**config.mk**
```make
export PLATFORM = asap7
export DESIGN_NAME = mem_port_arbiter
export DESIGN_NICKNAME = d
export VERILOG_FILES = /design/src/rtl/mem_port_arbiter.sv
export SDC_FILE = /design/constraint.sdc
export NUM_CORES = 1
export LEC_CHECK = 0
export BUFFER_PORTS_ARGS = -buffer_cell BUFx2_ASAP7_75t_R
export CELL_PAD_IN_SITES_DETAIL_PLACEMENT = 0
export CELL_PAD_IN_SITES_GLOBAL_PLACEMENT = 2
export CORE_MARGIN = 1.2
export CORE_UTILIZATION = 33
export CORNER = WC
export DETAILED_ROUTE_END_ITERATION = 7
export GPL_TIMING_DRIVEN = 1
export PLACE_DENSITY = 0.85
export SETUP_SLACK_MARGIN = 30.0
export SLEW_MARGIN = 20
export SYNTH_ARGS = -nofsm -noshare
export SYNTH_HDL_FRONTEND = slang
export SYNTH_SLANG_ARGS = --single-unit
```
**constraint.sdc**
```tcl
# times in ps, capacitances in fF
create_clock -name CLK -period 1127 [get_ports CLK]
set_input_delay 225.4 -clock CLK [delete_from_list [all_inputs] [get_ports CLK]]
set_output_delay 225.4 -clock CLK [all_outputs]
set_load 0.5 [all_outputs]
```
**src/rtl/mem_port_arbiter.sv**
```systemverilog
// Two-requester arbiter/sequencer for a single-port memory with MEM_LAT extra read wait cycles.
// Define MEM_ARB_FIXED_PRIO_EN for fixed priority (requester 0 wins); default is round-robin.
module mem_port_arbiter #(
  parameter int unsigned AW      = 32,
  parameter int unsigned DW      = 32,
  parameter int unsigned MEM_LAT = 0
) (
  input  logic          CLK,
  input  logic          RSTN,
  input  logic          REQ0,
  input  logic          WE0,
  input  logic [AW-1:0] A0,
  input  logic [DW-1:0] WD0,
  output logic          GNT0,
  output logic          RVALID0,
  output logic [DW-1:0] RD0,
  input  logic          REQ1,
  input  logic          WE1,
  input  logic [AW-1:0] A1,
  input  logic [DW-1:0] WD1,
  output logic          GNT1,
  output logic          RVALID1,
  output logic [DW-1:0] RD1,
  output logic [AW-1:0] MEM_A,
  output logic          MEM_WE,
  output logic [DW-1:0] MEM_WD,
  input  logic [DW-1:0] MEM_RD,
  output logic          BUSY
);

  typedef enum logic [1:0] {IDLE, ACCESS, WAIT, RESP} state_t;

  localparam logic [2:0] LAT = 3'(MEM_LAT);

  state_t     state;
  logic       owner;
  logic       we_q;
  logic [2:0] cnt;
  logic       winner;
  logic       finish;

`ifndef MEM_ARB_FIXED_PRIO_EN
  logic       last;
`endif

  always_comb begin
    winner = 1'b0;
    if (REQ0 && REQ1) begin
`ifdef MEM_ARB_FIXED_PRIO_EN
      winner = 1'b0;
`else
      winner = ~last;
`endif
    end else if (REQ1) begin
      winner = 1'b1;
    end
  end

  // Read data is sampled at the end of the last cycle the address is presented.
  always_comb begin
    finish = 1'b0;
    if (state == ACCESS && MEM_LAT == 0) finish = 1'b1;
    if (state == WAIT && cnt == 3'd1)    finish = 1'b1;
  end

  always_ff @(posedge CLK) begin
    if (!RSTN) begin
      state   <= IDLE;
      owner   <= 1'b0;
      we_q    <= 1'b0;
      cnt     <= '0;
`ifndef MEM_ARB_FIXED_PRIO_EN
      last    <= 1'b1;
`endif
      GNT0    <= 1'b0;
      GNT1    <= 1'b0;
      RVALID0 <= 1'b0;
      RVALID1 <= 1'b0;
      RD0     <= '0;
      RD1     <= '0;
      MEM_A   <= '0;
      MEM_WE  <= 1'b0;
      MEM_WD  <= '0;
      BUSY    <= 1'b0;
    end else begin
      GNT0    <= 1'b0;
      GNT1    <= 1'b0;
      RVALID0 <= 1'b0;
      RVALID1 <= 1'b0;
      MEM_WE  <= 1'b0;
      case (state)
        IDLE: begin
          if (REQ0 || REQ1) begin
            owner  <= winner;
`ifndef MEM_ARB_FIXED_PRIO_EN
            if (REQ0 && REQ1) last <= winner;
`endif
            MEM_A  <= winner ? A1 : A0;
            MEM_WD <= winner ? WD1 : WD0;
            MEM_WE <= winner ? WE1 : WE0;
            we_q   <= winner ? WE1 : WE0;
            GNT0   <= ~winner;
            GNT1   <= winner;
            BUSY   <= 1'b1;
            state  <= ACCESS;
          end
        end
        ACCESS: begin
          if (MEM_LAT == 0) begin
            state <= RESP;
          end else begin
            cnt   <= LAT;
            state <= WAIT;
          end
        end
        WAIT: begin
          cnt <= cnt - 3'd1;
          if (cnt == 3'd1) state <= RESP;
        end
        RESP: begin
          BUSY  <= 1'b0;
          state <= IDLE;
        end
        default: state <= IDLE;
      endcase
      if (finish) begin
        RVALID0 <= ~owner;
        RVALID1 <= owner;
        if (!we_q) begin
          if (owner) RD1 <= MEM_RD;
          else       RD0 <= MEM_RD;
        end
      end
    end
  end

endmodule

```
==> out/results.ini, run 1 <==
[run_status]
status=finished clean

[clocking]
clock_latency_ps=124
htree_levels=4
clk_pin_slew_worst_paths_ps=24
cts_setup_buffers=0
numCtsBuffers=17
tritoncts=done
ctsHoldBuffers=0
clkSinkCount=142
root_buffer=BUFx4
cts_resized=0
cts_buffer_depth=2

[logic_synthesis]
syn_area_sq_um=109
netlist_instances=928
syn_avg_cell_area_sq_um=0.117
synth_fp_nets=1094
synthFlopType=DFFHQNx1
synth-seq-area-share_pct=38.0
yosys_register_bits=142
async_reset_ff_share_pct=0
ys.warnings.count=1
synthDistinctLibCells=24

[flow_run]
maxCapViolCount=0

[cells_and_area]
diodes=0
final_common_cell=BUFx2
finalNetCount=1276
area_growth_syn_to_layout_pct=20.1
drive_gt1_share_pct=58.0
layout_common_cells=309 x BUFx2, 140 x DFFHQNx1, 140 x INVx1
instances_no_fill=1255
num-fill-cells=1707

[timing]
final-setup-viol-count=0
drv_slew=0
skew_ps=8.52
max_slew.worst_pin.slew_ps=240
setup_slack_ps=520
slew_headroom_pct=25.2
rsz0062_at_grt=no
max_freq_mhz=1650
hold_viol_final=0
min_period_over_period_pct=53.9
hold_slack_ps=114
tns_ps=0
fin_crit_ps=607

[setup_path]
cp_slowest_stage_delay_ps=126
crit_type=flop to flop
required_ps=1227
path_cells=INVx3, OR5x1, BUFx5, AOI21x1, BUFx2, OA211x2
end_kind=flop
rrSetupSlack_ps=520
worstPathMaxFanout=67
cp_slowest_cell=DFFHQNx1
arrival_ps=707
worstSetupStartpointType=flop
reg2reg_depth=6

[power_and_ir_drop]
p_per_area_nw_per_um2=2820
p_leak_nw=1740
peakVddDrop_uv=1000

[floorplan]
core_area_sq_um=322
start_util_pct=33.8
ioPinCount=300
die_h_microns=20.6
die_area_sq_um=423
chipWidth_microns=20.6
rows=66

[placement]
dp_hpwl_mm=2.05
dp_cells=1219
routabilityCongestion=0.550
io_buffers=299
pre_cts_ws_ps=407

[global_routing]
grt_max_degree=78
groute.usage.overall_pct=8.08
grt_pass1_wl_mm=4.41
grt_overflow=0
grt_pass1_vias=8016

[detailed_routing]
wl_per_cell_microns=2.32
drt-vias-per-instance=6.89
first_iter_violations=244
drt_first_pass_iters=4
vias=8648
drc=0
ant_nets=0
drt-total-wl_mm=2.92

[hold_path]
min_path_type=flop to flop
worstHoldPathCells=2

[power by group]
group	leakage [nW]	internal [mW]	switching, mW
sequential	390	0.138	0.00542
combinational	1220	0.0510	0.0393
clock	127	0.0866	0.0476
[flip-flops by register name (all words and copies together), names as in the netlist]
name     cells
state        2
last         1
RVALID1      1
MEM_A       32
BUSY         1
RD1         32
we_q         1
GNT1         1
MEM_WD      32
MEM_WE       1
GNT0         1
cnt          3
RVALID0      1
owner        1
RD0         32
[worst max-delay path, delay by kind of cell (launching register included)]
kind / cells / cell delay, ps
buffers and inverters: 3 / 203
AO/OA/AOI/OAI: 2 / 134
flip-flops: 1 / 126
AND/OR/NAND/NOR: 1 / 86
[final cells by class]
| type | instances | area (sq um) | share of cell area, % |
|---|---|---|---|
| flip-flops and latches | 142 | 41.4 | 31.7 |
| clock buffers | 28 | 5.89 | 4.50 |
| multi-input cells | 488 | 49.0 | 37.4 |
| repair buffers | 318 | 24.1 | 18.4 |
| clock inverters | 4 | 0.321 | 0.245 |
| well taps | 132 | 3.85 | 2.94 |
| inverters | 143 | 6.31 | 4.82 |
[routing by layer]
layer  wire length [microns]  share of wire [%]  track usage [%]  up-vias
M3                      1210                 41             13.7      524
M7                         0                  0                0        -
M4                       375                 13             5.39      151
M5                       139                4.8             2.92        0
M1                         -                  -                -     3445
M6                         0                  0                0        0
M2                      1190                 41             18.0     4528
[worst paths after layout]
kind | start | to
setup / recovery | state[0] | RD0[5]
hold / removal | RD1[23] | RD1[23]
setup reg to reg | state[0] | RD0[5]
hold reg to reg | RD1[23] | RD1[23]
[per-stage QoR]
step                      area, sq um  utilization [%]  power [mW]
after floorplan                   109                -       0.218
after global placement            124             38.3       0.238
after detailed placement          124             38.4       0.239
after CTS                         130             40.3       0.371
after global routing              131             40.6       0.382
final                             131             40.6       0.370
[Yosys cell counts (2+ instances only)]
cell | instances | area [sq um]
AND2x2 | 5 | 0.437
AND3x1 | 7 | 0.612
AND4x1 | 2 | 0.204
AO21x1 | 130 | 11.4
AOI21x1 | 2 | 0.233
BUFx2 | 117 | 8.53
BUFx3 | 31 | 2.71
BUFx6f | 7 | 1.02
DFFHQNx1 | 142 | 41.4
INVx1 | 142 | 6.21
NAND2x1 | 5 | 0.437
OA211x2 | 130 | 15.2
OA21x2 | 132 | 13.5
OAI21x1 | 2 | 0.233
OR2x2 | 26 | 2.27
OR3x1 | 39 | 3.41
XNOR2x2 | 2 | 0.321
[cell families after synthesis]
logic type             count (synthesis)  share of synthesized area, %
flip-flops                           142                          38.0
AO/OA/AOI/OAI                        398                          37.4
AND/OR/NAND/NOR                       87                          7.11
XOR/XNOR                               3                         0.442
buffers and inverters                298                          17.0
Note: power is estimated with default switching activity, not from simulation.
==> run 2: changes to the inputs <==
Settings changed: CORE_UTILIZATION 33 to 28, PLACE_DENSITY 0.85 to 0.77.
Clock period 1127 ps to 500 ps, I/O delays scaled along.
==> run 2 against run 1 <==
  * Critical path depth shrank 1
  * Register-to-register slack lost 440 ps
  * Sequential share of layout area shrank 0.40 points
  * Clock power grew 140%
  * Routed wire length grew 7.5%
  * Core utilization shrank 5.9 points
  * Sequential power grew 120%
  * Count of clock-buffer cells in the layout shrank 5
  * Design area grew 1.3%
  * Critical path type unchanged
  * Critical endpoint is now RD0[23]
  * Largest power group unchanged
==> out/results.ini, run 2 (synthesis gave the netlist of run 1 again) <==
[timing]
setup_slack_ps=75.5
max_freq_mhz=2360
min_period_over_period_pct=84.9
slew_headroom_pct=46.4
max_slew.worst_pin.slew_ps=172
fin_crit_ps=425
tns_ps=0
skew_ps=7.67
rsz0062_at_grt=no
hold_viol_final=0
final-setup-viol-count=0
drv_slew=0

[setup_path]
end_kind=flop
crit_type=flop to flop
required_ps=604
arrival_ps=528
worstPathMaxFanout=32
worstSetupStartpointType=flop

[power_and_ir_drop]
peakVddDrop_uv=1910
netSwitchingFraction_pct=26.2
seqPwrFrac_pct=37.7
p_per_area_nw_per_um2=6390
p_total_mw=0.847
p_sw_mw=0.222
p_leak_nw=1760
combPwrFrac_pct=24.6
clockPowerShare_pct=37.7
p_int_mw=0.623

[detailed_routing]
drc=0
first_iter_violations=215
wl_per_cell_microns=2.45
drt-total-wl_mm=3.13
vias=8846
ant_nets=0
drt-vias-per-instance=6.92
drt_first_pass_iters=4

[placement]
pre_cts_ws_ps=69.4
dp_hpwl_mm=2.25
io_buffers=299
routabilityCongestion=0.541

[cells_and_area]
regArea_sq_um=41.4
layout_common_cells=313 x BUFx2, 140 x DFFHQNx1, 140 x INVx1
drive_gt1_share_pct=58.4
diodes=0
num-fill-cells=1992
final_common_cell=BUFx2
finalNetCount=1287
area_growth_syn_to_layout_pct=21.7
multiInputGateArea_sq_um=49.0

[global_routing]
groute.usage.overall_pct=7.54
grt_pass1_vias=8108
grt_pass1_wl_mm=4.57
grt_overflow=0
grt_max_degree=66

[clocking]
clock_latency_ps=127
tritoncts=done
cts_buffer_depth=2
cts_setup_buffers=0
clk_pin_slew_worst_paths_ps=24
htree_levels=4
root_buffer=BUFx4
numCtsBuffers=17
clkSinkCount=142
cts_resized=0
ctsHoldBuffers=0

[flow_run]
maxCapViolCount=0

[floorplan]
core_area_sq_um=382
die_h_microns=22.1
ioPinCount=300
start_util_pct=28.5
rows=72
die_area_sq_um=490
chipWidth_microns=22.1

[run_status]
status=finished clean

[hold_path]
min_path_type=input pin to flop

[run 2: changes by cell type in the layout (fill, tap and decap cells not counted), sizes merged]
cell | previous run | this run
BUF | 346 | 352
CKINVDC | 0 | 2
INV | 147 | 150
[run 2: power groups by stage]
| stage | registers [mW] | logic, mW | clock network [mW] |
|---|---|---|---|
| after floorplan | 0.327 | 0.162 | 0 |
| after global placement | 0.329 | 0.210 | 0 |
| after detailed placement | 0.329 | 0.210 | 0 |
| after CTS | 0.320 | 0.211 | 0.325 |
| after global routing | 0.321 | 0.222 | 0.334 |
| final | 0.320 | 0.208 | 0.319 |
[run 2: stage by stage]
| step | util [%] | hold WS [ps] | instance area [sq um] | instances |
|---|---|---|---|---|
| after global routing | 34.7 | 23.8 | 133 | 1278 |
| after detailed placement | 32.9 | 114 | 126 | 1246 |
| after floorplan | - | 118 | 109 | 928 |
| final | 34.7 | 36.1 | 133 | 1278 |
| after global placement | 32.9 | 112 | 126 | 1246 |
| after CTS | 34.7 | 29.9 | 133 | 1278 |
[run 2: worst max-delay path, cell delays in order (launching register included)]
cell and delay [ps]:
DFFHQNx1 91, INVx3 23, OR5x1 112, AOI21x1 27, BUFx3 72, OA211x2 62
[run 2: path summary, 6_finish.rpt]
kind,startpoint,depth (start not counted),end,slack [ps]
worst min-delay path,WE0,3,MEM_WE,36
worst max register to register,state[0],5,RD0[23],75
worst max-delay path,state[0],5,RD0[23],75
worst min register to register,RD1[4],2,RD1[4],114
[run 2: final cells by class]
class	count	share of cell area, %
Clock buffer	23	4.25
Clock inverter	9	1.01
Inverter	143	4.76
Multi-Input combinational cell	488	37.0
Sequential cell	142	31.3
Tap cell	144	3.17
Timing Repair Buffer	329	18.6
[run 2: routing by layer]
layer | global-route usage, % | routed length [microns] | vias up | part of all wire (%)
M7 | 0 | 0 | - | 0
M6 | 0 | 0 | 0 | 0
M5 | 2.57 | 161 | 4 | 5.1
M4 | 5.31 | 418 | 154 | 13
M3 | 12.9 | 1290 | 555 | 41
M2 | 16.6 | 1260 | 4666 | 40
M1 | - | - | 3467 | -
==> run 3: changes to the inputs <==
Clock period 500 ps to 360 ps, I/O delays scaled along.
==> run 3 against run 2 <==
  * First-iteration DRC count down 19%
  * Non-clock buffer count up 107
  * Worst hold slack worse by 26 ps
  * Total power up 39%
  * Setup slack worse by 88 ps
  * The flow now finishes with violations (negative setup slack)
  * Critical endpoint is now MEM_A[1]
  * Clock power up 22%
  * Sequential share of layout area down 2.6 points
==> out/results.ini, run 3 (synthesis gave the netlist of run 1 again) <==
[run_status]
status=finished, violations left
violations=negative setup slack

[clocking]
cts_buffer_depth=2
clock_latency_ps=127
numCtsBuffers=17
root_buffer=BUFx4
clk_pin_slew_worst_paths_ps=25
clkSinkCount=142
htree_levels=4
tritoncts=done

[timing]
tns_ps=-610
hold_slack_ps=10.4
drv_slew=0
skew_ps=8.66
fin_crit_ps=373
slew_headroom_pct=63.7
max_slew.worst_pin.slew_ps=116
hold_viol_final=0
rsz0062_at_grt=yes
max_freq_mhz=2680
min_period_over_period_pct=104
setup_slack_ps=-12.7
final-setup-viol-count=88

[power_and_ir_drop]
p_int_mw=0.862
p_sw_mw=0.314
combPwrFrac_pct=29.3
p_leak_nw=2090
peakVddDrop_uv=2790
p_total_mw=1.18
clockPowerShare_pct=33.0
p_per_area_nw_per_um2=8160
netSwitchingFraction_pct=26.6
seqPwrFrac_pct=37.7

[floorplan]
chipWidth_microns=22.1
core_area_sq_um=382
start_util_pct=28.5
ioPinCount=300
rows=72
die_area_sq_um=490
die_h_microns=22.1

[cells_and_area]
diodes=0
layout_common_cells=294 x BUFx2, 140 x DFFHQNx1, 132 x OA21x2
finalNetCount=1394
final_common_cell=BUFx2
final_core_util_pct=37.8
num-fill-cells=1900
drive_gt1_share_pct=63.3
area_growth_syn_to_layout_pct=32.6

[setup_path]
crit_type=flop to flop
cp_slowest_stage_delay_ps=95
cp_slowest_cell=DFFHQNx1
worstSetupStartpointType=flop
end_kind=flop
required_ps=463
path_cells=BUFx2, BUFx3, AND3x4, BUFx3, BUFx6f, OA21x2, OA21x2
arrival_ps=476
worstPathMaxFanout=10

[flow_run]
maxCapViolCount=0

[detailed_routing]
drt-vias-per-instance=6.67
drt-total-wl_mm=3.27
vias=9240
drt_first_pass_iters=4
drc=0
wl_per_cell_microns=2.36
first_iter_violations=174
ant_nets=0

[hold_path]
min_path_type=input pin to flop

[global_routing]
grt_overflow=0
grt_pass1_wl_mm=4.70
groute.usage.overall_pct=7.71
grt_max_degree=50
grt_pass1_vias=8344

[placement]
io_buffers=299
dp_hpwl_mm=2.29
routabilityCongestion=0.538

==> run 3: layer usage <==
metal,part of all wire [%],wire [microns],vias to the layer above,GRT usage [%]
M4,13,435,140,5.23
M3,43,1410,566,13.5
M2,40,1290,4853,16.8
M5,4.1,133,0,2.55
M6,0,0,0,0
M7,0,0,-,0
M1,-,-,3681,-
==> run 3: critical path, delay by kind of cell, from the launching register on <==
family,cells,cell delay [ps]
buffers and inverters,4,139
and+or+nand+nor,1,49
AOI/OAI and AO/OA,2,64
DFF,1,95
==> run 3: final timing paths <==
| path | startpoint | to | slack, ps | depth (start not counted) |
|---|---|---|---|---|
| setup / recovery | state[0] | MEM_A[1] | -13 | 7 |
| hold / removal | WE0 | MEM_WE | 10 | 3 |
| setup reg to reg | state[0] | MEM_A[1] | -13 | 7 |
| hold reg to reg | RD1[23] | RD1[23] | 114 | 2 |
==> run 3: cell type report <==
type                    instances  area (sq um)  share of cell area (%)
multi-input cells             488          49.4                    34.2
inverters                     143          6.50                    4.50
well taps                     144          4.20                    2.91
clock buffers                  24          4.87                    3.37
flip-flops and latches        142          41.4                    28.7
repair buffers                436          37.1                    25.7
clock inverters                 8         0.991                   0.686
==> run 3: power groups by stage <==
stage               registers [mW]  logic, mW  clock network [mW]
finish                       0.444      0.345               0.389
floorplan                    0.455      0.227                   0
global route                 0.446      0.364               0.409
global placement             0.456      0.302                   0
detailed placement           0.456      0.301                   0
CTS                          0.444      0.323               0.395
==> run 3: timing repair <==
item / CTS / global route
pin swaps: 8 / 5
setup buffers: 14 / 40
setup endpoints to repair: 248 / 274
resized for setup: 80 / 78
gates cloned: 7 / 3
hold buffers: 0 / 23
hold endpoints to repair: 0 / 23
==> run 3: stage by stage <==
stage	setup slack, ps	std cells	cell area [sq um]
4_1_cts	-11.9	1319	138
5_1_grt	-23.5	1385	144
2_1_floorplan	-58.1	928	109
3_3_place_gp	-9.55	1266	128
6_report	-12.7	1385	144
3_5_place_dp	-17.6	1266	128
